File: src/rtl/pll_drp_ctrl_pkg.sv
`default_nettype none
// ============================================================================
// Module      : pll_drp_ctrl_pkg
// Description : Shared FSM encoding, table entry geometry and the DRP
//               read-modify-write merge helper.
// Revision    : 1.0
// ============================================================================
package pll_drp_ctrl_pkg;

    localparam int c_ADDR_W  = 7;
    localparam int c_MASK_W  = 16;
    localparam int c_DATA_W  = 16;
    localparam int c_ENTRY_W = c_ADDR_W + c_MASK_W + c_DATA_W;

    typedef enum logic [3:0] {
        ST_IDLE       = 4'd0,
        ST_ASSERT_RST = 4'd1,
        ST_READ       = 4'd2,
        ST_WAIT_R     = 4'd3,
        ST_WRITE      = 4'd4,
        ST_WAIT_W     = 4'd5,
        ST_NEXT       = 4'd6,
        ST_WAIT_LOCK  = 4'd7
    } state_t;

    // A mask bit of 1 keeps the read-back bit; 0 takes the table bit.
    function automatic logic [c_DATA_W-1:0] merge_bits(
        input logic [c_DATA_W-1:0] rd,
        input logic [c_MASK_W-1:0] mask,
        input logic [c_DATA_W-1:0] data
    );
        return (rd & mask) | (data & ~mask);
    endfunction

endpackage
`default_nettype wire

File: src/rtl/pll_drp_rom.sv
`default_nettype none
// ============================================================================
// Module      : pll_drp_rom
// Description : Combinational lookup of the two reconfiguration tables.
// Revision    : 1.0
// ============================================================================
module pll_drp_rom
    import pll_drp_ctrl_pkg::*;
#(
    parameter int                              N_REGS   = 8,
    parameter int                              IDX_W    = 3,
    parameter logic [2*N_REGS*c_ENTRY_W-1:0]   ROM_INIT = '0
) (
    input  logic                  i_sel,
    input  logic [IDX_W-1:0]      i_idx,
    output logic [c_ADDR_W-1:0]   o_addr,
    output logic [c_MASK_W-1:0]   o_mask,
    output logic [c_DATA_W-1:0]   o_data
);

    localparam int NUM_W = $clog2(2 * N_REGS);

    logic [c_ENTRY_W-1:0] w_tbl [2*N_REGS];
    logic [NUM_W-1:0]     w_num;

    genvar gi;
    generate
        for (gi = 0; gi < 2 * N_REGS; gi++) begin : g_entry
            assign w_tbl[gi] = ROM_INIT[gi*c_ENTRY_W +: c_ENTRY_W];
        end
    endgenerate

    // Table 1 starts at entry N_REGS; this equals {sel, idx} whenever
    // N_REGS is a power of two and stays packed otherwise.
    assign w_num = i_sel ? (NUM_W'(N_REGS) + NUM_W'(i_idx)) : NUM_W'(i_idx);

    assign {o_addr, o_mask, o_data} = w_tbl[w_num];

endmodule
`default_nettype wire

File: src/rtl/pll_drp_ctrl.sv
`default_nettype none
// ============================================================================
// Module      : pll_drp_ctrl
// Description : PLL reconfiguration sequencer: holds the PLL in reset and
//               read-modify-writes N_REGS DRP registers, then waits for lock.
// Revision    : 1.0
// ============================================================================
module pll_drp_ctrl
    import pll_drp_ctrl_pkg::*;
#(
    parameter int                              N_REGS       = 8,
    parameter logic [2*N_REGS*c_ENTRY_W-1:0]   ROM_INIT     = '0,
    parameter int                              DRDY_TIMEOUT = 255
) (
    input  logic                  DCLK,
    input  logic                  RST,
    input  logic                  SEN,
    input  logic                  SADDR,
    output logic                  SRDY,
    output logic                  BUSY,
    output logic                  ERR,
    output logic [c_ADDR_W-1:0]   DADDR,
    output logic                  DEN,
    output logic                  DWE,
    output logic [c_DATA_W-1:0]   DI,
    input  logic [c_DATA_W-1:0]   DO,
    input  logic                  DRDY,
    input  logic                  LOCKED,
    output logic                  RST_PLL
);

    localparam int IDX_W = (N_REGS > 1) ? $clog2(N_REGS) : 1;
    localparam int CNT_W = $clog2(DRDY_TIMEOUT + 1);
    localparam logic [IDX_W-1:0] c_LAST_IDX = IDX_W'(N_REGS - 1);
    localparam logic [CNT_W-1:0] c_CNT_LAST = CNT_W'(DRDY_TIMEOUT - 1);

    state_t                r_state, w_state_nxt;
    logic                  r_sel,   w_sel_nxt;
    logic [IDX_W-1:0]      r_idx,   w_idx_nxt;
    logic [CNT_W-1:0]      r_cnt,   w_cnt_nxt;
    logic                  r_err,   w_err_nxt;
    logic                  r_srdy,  w_srdy_nxt;
    logic [c_ADDR_W-1:0]   r_daddr, w_daddr_nxt;
    logic [c_DATA_W-1:0]   r_di,    w_di_nxt;

    logic [c_ADDR_W-1:0]   w_rom_addr;
    logic [c_MASK_W-1:0]   w_rom_mask;
    logic [c_DATA_W-1:0]   w_rom_data;

    // The table is looked up with the upcoming index so DADDR can be
    // registered on the same edge that enters READ.
    pll_drp_rom #(
        .N_REGS   (N_REGS),
        .IDX_W    (IDX_W),
        .ROM_INIT (ROM_INIT)
    ) u_rom (
        .i_sel  (r_sel),
        .i_idx  (w_idx_nxt),
        .o_addr (w_rom_addr),
        .o_mask (w_rom_mask),
        .o_data (w_rom_data)
    );

    always_comb begin
        w_idx_nxt = r_idx;
        if (r_state == ST_IDLE && SEN) begin
            w_idx_nxt = '0;
        end else if (r_state == ST_NEXT && r_idx != c_LAST_IDX) begin
            w_idx_nxt = r_idx + IDX_W'(1);
        end
    end

    always_comb begin
        w_state_nxt = r_state;
        w_sel_nxt   = r_sel;
        w_cnt_nxt   = r_cnt;
        w_err_nxt   = r_err;
        w_srdy_nxt  = 1'b0;
        w_daddr_nxt = r_daddr;
        w_di_nxt    = r_di;
        case (r_state)
            ST_IDLE: begin
                if (SEN) begin
                    w_state_nxt = ST_ASSERT_RST;
                    w_sel_nxt   = SADDR;
                    w_err_nxt   = 1'b0;
                end
            end
            ST_ASSERT_RST: begin
                w_state_nxt = ST_READ;
                w_daddr_nxt = w_rom_addr;
            end
            ST_READ: begin
                w_state_nxt = ST_WAIT_R;
                w_cnt_nxt   = '0;
            end
            ST_WAIT_R: begin
                if (DRDY) begin
                    w_di_nxt    = merge_bits(DO, w_rom_mask, w_rom_data);
                    w_state_nxt = ST_WRITE;
                end else if (r_cnt == c_CNT_LAST) begin
                    w_err_nxt   = 1'b1;
                    w_state_nxt = ST_IDLE;
                end else begin
                    w_cnt_nxt   = r_cnt + CNT_W'(1);
                end
            end
            ST_WRITE: begin
                w_state_nxt = ST_WAIT_W;
                w_cnt_nxt   = '0;
            end
            ST_WAIT_W: begin
                if (DRDY) begin
                    w_state_nxt = ST_NEXT;
                end else if (r_cnt == c_CNT_LAST) begin
                    w_err_nxt   = 1'b1;
                    w_state_nxt = ST_IDLE;
                end else begin
                    w_cnt_nxt   = r_cnt + CNT_W'(1);
                end
            end
            ST_NEXT: begin
                if (r_idx == c_LAST_IDX) begin
                    w_state_nxt = ST_WAIT_LOCK;
                end else begin
                    w_state_nxt = ST_READ;
                    w_daddr_nxt = w_rom_addr;
                end
            end
            ST_WAIT_LOCK: begin
                if (LOCKED) begin
                    w_srdy_nxt  = 1'b1;
                    w_state_nxt = ST_IDLE;
                end
            end
            default: begin
                w_state_nxt = ST_IDLE;
            end
        endcase
    end

    always_ff @(posedge DCLK) begin
        if (RST) begin
            r_state <= ST_IDLE;
            r_sel   <= 1'b0;
            r_idx   <= '0;
            r_cnt   <= '0;
            r_err   <= 1'b0;
            r_srdy  <= 1'b0;
            r_daddr <= '0;
            r_di    <= '0;
        end else begin
            r_state <= w_state_nxt;
            r_sel   <= w_sel_nxt;
            r_idx   <= w_idx_nxt;
            r_cnt   <= w_cnt_nxt;
            r_err   <= w_err_nxt;
            r_srdy  <= w_srdy_nxt;
            r_daddr <= w_daddr_nxt;
            r_di    <= w_di_nxt;
        end
    end

    // READ/WRITE are single-cycle states always followed by a wait state,
    // so DEN can never stay high across two cycles.
    assign DEN     = (r_state == ST_READ) || (r_state == ST_WRITE);
    assign DWE     = (r_state == ST_WRITE);
    assign BUSY    = (r_state != ST_IDLE);
    assign RST_PLL = (r_state != ST_IDLE) && (r_state != ST_WAIT_LOCK);
    assign SRDY    = r_srdy;
    assign ERR     = r_err;
    assign DADDR   = r_daddr;
    assign DI      = r_di;

endmodule
`default_nettype wire

File: config.mk
export PLATFORM = ihp-sg13g2
export DESIGN_NAME = pll_drp_ctrl
export DESIGN_NICKNAME = d
export VERILOG_FILES = /design/src/rtl/pll_drp_ctrl_pkg.sv /design/src/rtl/pll_drp_rom.sv /design/src/rtl/pll_drp_ctrl.sv
export SDC_FILE = /design/constraint.sdc
export NUM_CORES = 1
export LEC_CHECK = 0
export BUFFER_PORTS_ARGS = -buffer_cell sg13g2_buf_1
export CAP_MARGIN = 30
export CORE_MARGIN = 20
export CORE_UTILIZATION = 46
export CTS_CLUSTER_DIAMETER = 120
export DETAILED_ROUTE_END_ITERATION = 7
export GPL_TIMING_DRIVEN = 0
export HOLD_SLACK_MARGIN = 0.03
export PLACE_DENSITY = 0.67
export SKIP_LAST_GASP = 1
export SLEW_MARGIN = 20
export SYNTH_ARGS = -nofsm -noshare
export SYNTH_HDL_FRONTEND = slang
export SYNTH_HIERARCHICAL = 1
export SYNTH_SLANG_ARGS = --single-unit
File: constraint.sdc
create_clock -name DCLK -period 1.6 [get_ports DCLK]
set_input_delay 0.32 -clock DCLK [delete_from_list [all_inputs] [get_ports DCLK]]
set_output_delay 0.32 -clock DCLK [all_outputs]
set_load 0.02 [all_outputs]
==> results of run 1 <==
## what timing repair did
item	in CTS	in global routing
gates resized for setup	3	3
setup buffers	1	0
pin swaps	1	1
endpoints found under the setup margin	1	1
hold endpoints to repair	0	0
hold buffers	0	0
## layout make-up
| type | count | area (sq um) |
|---|---|---|
| Buffer | 54 | 477.2 |
| Clock buffer | 9 | 130.6 |
| Clock inverter | 1 | 5.443 |
| Fill cell | 487 | 3317 |
| Inverter | 8 | 43.55 |
| Multi-Input combinational cell | 174 | 1776 |
| Sequential cell | 39 | 1911 |
| Tie cell | 78 | 566.1 |
| Timing Repair Buffer | 58 | 439.1 |
## cell usage in the layout (no fill, tap or decap)
cell type  instances
buf_1             99
nor2_1            40
dfrbpq_1          39
tiehi             39
tielo             39
nor3_1            20
mux2_1            20
a21oi_1           19
nand3_1           14
and2_1            13
buf_4             13
o21ai_1           10
inv_1              9
nor2b_1            7
buf_2              5
nand4_1            5
buf_8              4
xor2_1             4
nand2_1            4
a21o_1             3
a221oi_1           3
a22oi_1            3
nand2b_1           2
nor3_2             1
nand3b_1           1
and3_1             1
and4_1             1
nand2b_2           1
or3_1              1
nor2b_2            1
## worst max-delay path, cell delays in order, from the launching register on
cell	delay (ps)
dfrbpq_1	190
buf_8	70
buf_4	110
xor2_1	160
buf_8	110
buf_2	110
and2_1	100
buf_2	100
## per-stage QoR
step / total power [mW] / hold slack, ps
final: 2.109 / 295.2
after global routing: 2.200 / 306.8
after CTS: 2.123 / 286.4
after detailed placement: 1.694 / 287.1
after global placement: 1.682 / 288.1
after floorplan: 1.614 / 278.2
## worst paths after layout
check                           startpoint       end  depth (start not counted)
worst min register to register    DADDR[6]  DADDR[6]                          2
worst max register to register  r_state[1]     DI[6]                         10
worst min-delay path                   SEN       ERR                          2
worst max-delay path            r_state[2]       DEN                          7
## routing by layer
metal	part of all wire (%)	up-vias
Metal2	60	736
Metal4	2.0	0
Metal1	-	1139
Metal5	0	-
Metal3	38	28
## flip-flops by register name, indices dropped and copies added (netlist names)
signal and cells:
DADDR 7, DI 16, ERR 1, SRDY 1
r_cnt 8, r_idx 3, r_state 3
## report_power, final
group | internal (mW) | switching (mW)
combinational | 0.135 | 0.167
sequential | 1.37 | 0.0145
clock | 0.208 | 0.214
total | 1.71 | 0.396
==> flow_metrics.tcl, run 1 <==
set metrics [dict create \
    wl_metal4_um 149 \
    status "finished, final reports clean" \
    drv_cap 0 \
    fmax_ghz 0.6696 \
    syn_area_sq_um 4222 \
    fin_util_pct 61.73 \
    hold_path_class "in -> reg" \
    finalInstanceArea_sq_um 5349 \
    drv_fanout 0 \
    fin_crit_ps 1493 \
    ir_drop_uv 6494 \
    tns_ps 0 \
    wl_metal3_mm 2.813 \
    fp.dieW_um 135.8 \
    hpwl_mm 5.900 \
    start_kind "flop" \
    avgRoutedWirePerCell_um 17.46 \
    hold_viol_final 0 \
    wirelength_mm 7.352 \
    grtUsageTotal_pct 5.783 \
    tap_cells 0 \
    initial_core_util_pct 48.72 \
    avgViaCountPerCell 4.520 \
    avgSynthCellArea_sq_um 15.24 \
    r2r_slack_ps 250 \
    grt_use_metal4_pct 0 \
    io_pins 51 \
    drt-metal2-wl_mm 4.389 \
    drtIter0Drc 105 \
    yosys_warnings 4 \
    ant_nets 0 \
    antenna_found_initial 0 \
    grtUsagemetal3_pct 7.836 \
    rsz0062_at_grt "no" \
    firstDrtPassIters 4 \
    groute.layer.metal2.usage_pct 16.38 \
    final-setup-viol-count 0 \
    final_max_slew_viol_count 0 \
    cts_buffers 9 \
    clock_path_buffers 2 \
    grt_overflow 0 \
    final_cell_count_no_fill 421 \
    rows 24 \
    grt_pass1_vias 1915 \
    finClkSkew_ps 4.455 \
    clk_latency_ps 230 \
    worstPathRequired_ps 1280 \
    drive_above_1_share_pct 5.938 \
    gr-max-usage-layer "Metal2" \
    syn_to_final_growth_pct 26.69 \
    place.gp.congestion 0.4949 \
    detailed_place.area_sq_um 5187 \
    cts_root_buf "buf_4" \
    grt_max_degree 9 \
    core-area_sq_um 8666 \
    path_max_fanout 8 \
    fp.dieArea_sq_um 18440 \
    worst_pin_slew_ps 210.9 \
    slew_headroom_pct 91.59 \
    pre_cts_ws_ps 101.0 \
    die_y_um 135.8 \
    synthCells 277 \
    dp.cells 410 \
    critical_path_class "reg -> out" \
    critPathCaptureType "output port" \
    cts_sinks 39 \
    cts.htree.levels 3 \
    layout.nets 444 \
    clk_pin_slew_worst_paths_ps 40 \
    worst_slack_ps 106.5 \
    tritoncts "done" \
    powerDensity_nw_per_um2 394.3 \
    drc 0 \
    period_share_pct 93.34 \
    vias 1903 \
    antennaDiodeCount 0 \
    cellLeakagePower_nw 224.6 \
    worstPathArrival_ps 1170 \
    numPortBuffers 48 \
    grt_pass1_wl_mm 11.62 \
]
Note: power is estimated with default switching activity, not from simulation.
==> run 2, diff against run 1 <==
--- a/config.mk
+++ b/config.mk
@@ -5,6 +5,7 @@
 export SDC_FILE = /design/constraint.sdc
 export NUM_CORES = 1
 export LEC_CHECK = 0
+export ABC_AREA = 1
 export BUFFER_PORTS_ARGS = -buffer_cell sg13g2_buf_1
 export CAP_MARGIN = 30
 export CORE_MARGIN = 20
@@ -13,7 +14,7 @@
 export DETAILED_ROUTE_END_ITERATION = 7
 export GPL_TIMING_DRIVEN = 0
 export HOLD_SLACK_MARGIN = 0.03
-export PLACE_DENSITY = 0.67
+export PLACE_DENSITY_LB_ADDON = 0.2
 export SKIP_LAST_GASP = 1
 export SLEW_MARGIN = 20
 export SYNTH_ARGS = -nofsm -noshare
==> run 2 against run 1 <==
  * Clock-buffer cell count did not move
  * Die area down 2.4%
  * Maximum frequency increased by 0.41%
  * Clock power hardly changed
  * Sequential power rose by 4%
  * Utilization fell by 0.21 points
  * Worst hold slack got worse by 39 ps
  * Synthesized cell count up 5.1%
  * Via count rose by 5.1%
  * Wire length up 3.8%
  * Non-clock buffer count shrank 3
  * Critical path type unchanged
  * Largest cell class unchanged
==> flow_metrics.tcl, run 2 <==
set metrics [dict create \
    critPathCaptureType "output port" \
    firstDrtPassIters 4 \
    syn_to_final_growth_pct 28.01 \
    timing.rr.start "r_state[0]" \
    critical_path.max_stage_delay_ps 210 \
    worst_slack_ps 112.6 \
    syn_area_sq_um 4081 \
    tns_ps 0 \
    status "finished, final reports clean" \
    initial_core_util_pct 48.06 \
    antennaDiodeCount 0 \
    wirelength_mm 7.628 \
    grtUsageTotal_pct 6.185 \
    fmax_ghz 0.6723 \
    finalPower_mw 2.258 \
    ant_nets 0 \
    hold_viol_final 0 \
    fp.dieArea_sq_um 18010 \
    drc 0 \
    worst_pin_slew_ps 266.9 \
    numPortBuffers 48 \
    drt-metal2-wl_mm 4.425 \
    layout.nets 462 \
    worstPathRequired_ps 1280 \
    start_kind "flop" \
    crit_start "r_state[0]" \
    grt_pass1_vias 2073 \
    period_share_pct 92.96 \
    slew_headroom_pct 89.35 \
    mostFrequentLayoutCells "buf_1, a21oi_1, dfrbpq_1, tiehi, tielo" \
    cts_root_buf "buf_4" \
    core-area_sq_um 8491 \
    avgRoutedWirePerCell_um 17.38 \
    fin_crit_ps 1487 \
    slowest_stage "dfrbpq_1" \
    tritoncts "done" \
    cts_sinks 39 \
    tap_cells 0 \
    clk_pin_slew_worst_paths_ps 40 \
    grt_max_degree 9 \
    path_cells "buf_16 > buf_2 > nor3_2 > nor2_2 > inv_1 > buf_1" \
    drv_cap 0 \
    hpwl_mm 6.178 \
    io_pins 51 \
    final-setup-viol-count 0 \
    finClkSkew_ps 3.537 \
    largest_reg_flops 16 \
    fillers 465 \
    cts.htree.levels 3 \
    drv_fanout 0 \
    ir_drop_uv 3558 \
    final_max_slew_viol_count 0 \
    final_cell_count_no_fill 439 \
    fp.dieW_um 134.2 \
    hold_path_class "in -> reg" \
    hold_start "RST" \
    die_y_um 134.2 \
    cts_buffers 9 \
    pre_cts_ws_ps 13.13 \
    wl_metal4_um 65 \
    yosys_warnings 4 \
    cp.buffers_inverters 4 \
    avgSynthCellArea_sq_um 14.02 \
    cpLargestDelayFamily "buffers and inverters" \
    cellLeakagePower_nw 223.9 \
    grt_overflow 0 \
    clock_path_buffers 2 \
    synthCells 291 \
    critical_path_class "reg -> out" \
    worstPathArrival_ps 1170 \
    avgViaCountPerCell 4.558 \
    rows 24 \
    drive_above_1_share_pct 6.378 \
    rsz0062_at_grt "no" \
    drtIter0Drc 123 \
    wl_metal3_mm 3.137 \
    path_max_fanout 8 \
    powerDensity_nw_per_um2 432.3 \
    vias 2001 \
    final_common_cell "buf_1" \
    dp.cells 424 \
    grt_pass1_wl_mm 12.33 \
    place.gp.congestion 0.5185 \
    clk_latency_ps 220 \
    antenna_found_initial 0 \
]
[run 2: worst paths after layout]
path | to | cells after the start | slack, ps
worst max-delay path | DEN | 6 | 110
worst min-delay path | r_idx[2] | 2 | 260
worst max register to register | r_cnt[4] | 11 | 210
worst min register to register | ERR | 2 | 280
[run 2: per-layer routing]
metal	track usage, %	part of all wire [%]
Metal2	16.76	58
Metal5	0	0
Metal4	0	0.85
Metal3	8.997	41
[run 2: metrics by stage]
step	area, sq um	util (%)	hold WS (ps)
floorplan	4632	-	261.8
global placement	4981	58.65	272.8
detailed placement	5046	59.42	277.7
CTS	5182	61.03	248.5
global route	5224	61.52	263.8
finish	5224	61.52	256.6
[run 2: timing repair]
item | 4_1_cts | 5_1_grt
setup buffers | 0 | 5
setup endpoints to repair | 0 | 16
hold buffers | 0 | 0
resized for setup | 0 | 1
[run 2: layout make-up]
| class | count | area, sq um | share of cell area, % |
|---|---|---|---|
| Sequential cell | 39 | 1911 | 36.58 |
| Multi-Input combinational cell | 177 | 1589 | 30.43 |
| Tie cell | 78 | 566.1 | 10.84 |
| Timing Repair Buffer | 62 | 455.4 | 8.718 |
| Buffer | 47 | 404.6 | 7.746 |
| Inverter | 26 | 161.5 | 3.091 |
| Clock buffer | 9 | 130.6 | 2.501 |
| Clock inverter | 1 | 5.443 | 0.1042 |
[run 2: power by group]
group | internal [mW] | total [mW] | switching, mW
clock | 0.208 | 0.424 | 0.216
sequential | 1.41 | 1.44 | 0.0274
combinational | 0.155 | 0.394 | 0.240
==> run 3, diff against run 2 <==
--- a/config.mk
+++ b/config.mk
@@ -8,12 +8,13 @@
 export ABC_AREA = 1
 export BUFFER_PORTS_ARGS = -buffer_cell sg13g2_buf_1
 export CAP_MARGIN = 30
-export CORE_MARGIN = 20
+export CORE_MARGIN = 24
 export CORE_UTILIZATION = 46
 export CTS_CLUSTER_DIAMETER = 120
 export DETAILED_ROUTE_END_ITERATION = 7
 export GPL_TIMING_DRIVEN = 0
 export HOLD_SLACK_MARGIN = 0.03
+export MAX_ROUTING_LAYER = Metal4
 export PLACE_DENSITY_LB_ADDON = 0.2
 export SKIP_LAST_GASP = 1
 export SLEW_MARGIN = 20
==> constraint.sdc (replaced) <==
create_clock -name DCLK -period 1.65 [get_ports DCLK]
set_input_delay 0.33 -clock DCLK [delete_from_list [all_inputs] [get_ports DCLK]]
set_output_delay 0.33 -clock DCLK [all_outputs]
set_load 0.02 [all_outputs]
==> run 3 against run 2 <==
  * Utilization fell by 0.51 points
  * Total power fell by 3.4%
  * First-iteration DRC count fell by 4.1%
  * Sequential share of layout area rose by 0.11 points
  * Worst hold slack improved by 10 ps
  * Worst setup slack improved by 74 ps
  * Global-route usage rose by 1.5 points
  * Clock skew barely moved
  * Largest cell class unchanged
  * Highest routed layer unchanged
==> flow_metrics.tcl, run 3 (synthesis gave the netlist of run 2 again) <==
set metrics [dict create \
    slew_headroom_pct 89.65 \
    mostFrequentLayoutCells "buf_1, a21oi_1, dfrbpq_1, tiehi, tielo" \
    tns_ps 0 \
    clk_pin_slew_worst_paths_ps 40 \
    drtIter0Drc 118 \
    status "finished, final reports clean" \
    reg2reg_depth 10 \
    finalInstanceArea_sq_um 5207 \
    cellLeakagePower_nw 219.7 \
    worstPathRequired_ps 1320 \
    tap_cells 0 \
    clk_latency_ps 220 \
    detailed_place.area_sq_um 5046 \
    finClkSkew_ps 3.904 \
    whs_ps 266.7 \
    cts_root_buf "buf_4" \
    ant_nets 0 \
    cts_buffers 9 \
    syn_to_final_growth_pct 27.61 \
    critical_path_class "reg -> out" \
    final-setup-viol-count 0 \
    drc 0 \
    hold_viol_final 0 \
    core-area_sq_um 8535 \
    rsz0062_at_grt "no" \
    numPortBuffers 48 \
    cts.htree.levels 3 \
    layout.nets 460 \
    ir_drop_uv 4536 \
    hold_path_class "in -> reg" \
    critPathCaptureType "output port" \
    final_max_slew_viol_count 0 \
    fin_crit_ps 1463 \
    hpwl_mm 6.373 \
    drv_cap 0 \
    firstDrtPassIters 4 \
    avgRoutedWirePerCell_um 17.90 \
    vias 2016 \
    grtUsageTotal_pct 7.725 \
    timing.rr.start "r_state[0]" \
    wirelength_mm 7.821 \
    drv_fanout 0 \
    period_share_pct 88.66 \
    path_max_fanout 8 \
    rows 24 \
    start_kind "flop" \
    crit_start "r_state[0]" \
    crit_end "DEN" \
    cts_sinks 39 \
    die_y_um 142.2 \
    grt_overflow 0 \
    cts_hold_buf 0 \
    worstPathArrival_ps 1130 \
    clock_path_buffers 2 \
    powerDensity_nw_per_um2 419.1 \
    fp.dieW_um 142.2 \
    worst_pin_slew_ps 259.5 \
    grt_pass1_vias 2078 \
    avgViaCountPerCell 4.613 \
    place.gp.congestion 0.6040 \
    largest_reg_flops 16 \
    antennaDiodeCount 0 \
    final_common_cell "buf_1" \
    fp.dieArea_sq_um 20220 \
    fmax_ghz 0.6836 \
    antenna_found_initial 0 \
    io_pins 51 \
    drive_above_1_share_pct 6.178 \
    reg2reg_to "r_cnt[7]" \
    tritoncts "done" \
    grt_max_degree 9 \
    initial_core_util_pct 47.81 \
    grt_pass1_wl_mm 12.43 \
    r2r_slack_ps 200 \
]
-- run 3: changes by cell type in the layout (fill, tap and decap cells not counted), sizes merged --
| cell | previous run | this run |
|---|---|---|
| buf | 118 | 116 |
-- run 3: worst min-delay path by stage --
stage                        start  depth (start not counted)  endpoint  slack, ps
final                          RST                          2       ERR        270
after global routing           RST                          2       ERR        260
after CTS                      RST                          2       ERR        260
after detailed placement  r_cnt[5]                          2  r_cnt[5]        290
after global placement    r_cnt[5]                          2  r_cnt[5]        270
after floorplan           r_cnt[5]                          2  r_cnt[5]        260
-- run 3: where the power goes --
part           internal (mW)  switching (mW)
logic                  0.148           0.233
registers               1.37          0.0260
clock network          0.201           0.204
-- run 3: area by class of cell --
type,instances,area (sq um)
clock inverter,1,5.443
buffer,47,404.6
multi-input combinational,177,1589
tie,78,566.1
timing repair buffer,60,439.1
clock buffer,9,130.6
inverter,26,161.5
fill,508,3328
sequential,39,1911
-- run 3: per-layer routing --
layer | GRT usage (%) | part of all wire [%] | routed length (um)
Metal4 | 0 | 2.5 | 197
Metal3 | 8.268 | 41 | 3245
Metal2 | 14.74 | 56 | 4378
Metal5 | - | 0 | 0
-- run 3: repair_timing --
action                                  4_1_cts  5_1_grt
setup buffers                                 0        3
endpoints found under the hold margin         0        0
gates resized for setup                       0        1
endpoints found under the setup margin        0       10
-- run 3: per-stage QoR --
step | utilization, % | power [mW] | worst slack (ps) | std cells
3_3_place_gp | 58.35 | 1.766 | 394.1 | 415
5_1_grt | 61.01 | 2.288 | 51.59 | 437
2_1_floorplan | - | 1.675 | 592.5 | 367
6_report | 61.01 | 2.182 | 187.1 | 437
3_5_place_dp | 59.12 | 1.783 | 62.54 | 424
4_1_cts | 60.71 | 2.195 | 38.50 | 434
-- run 3: critical path, stage by stage, from the launching register on --
cell and delay, ps:
dfrbpq_1 200, buf_16 80, buf_2 130, nor3_2 180, nor2_2 110, inv_1 70, buf_1 130
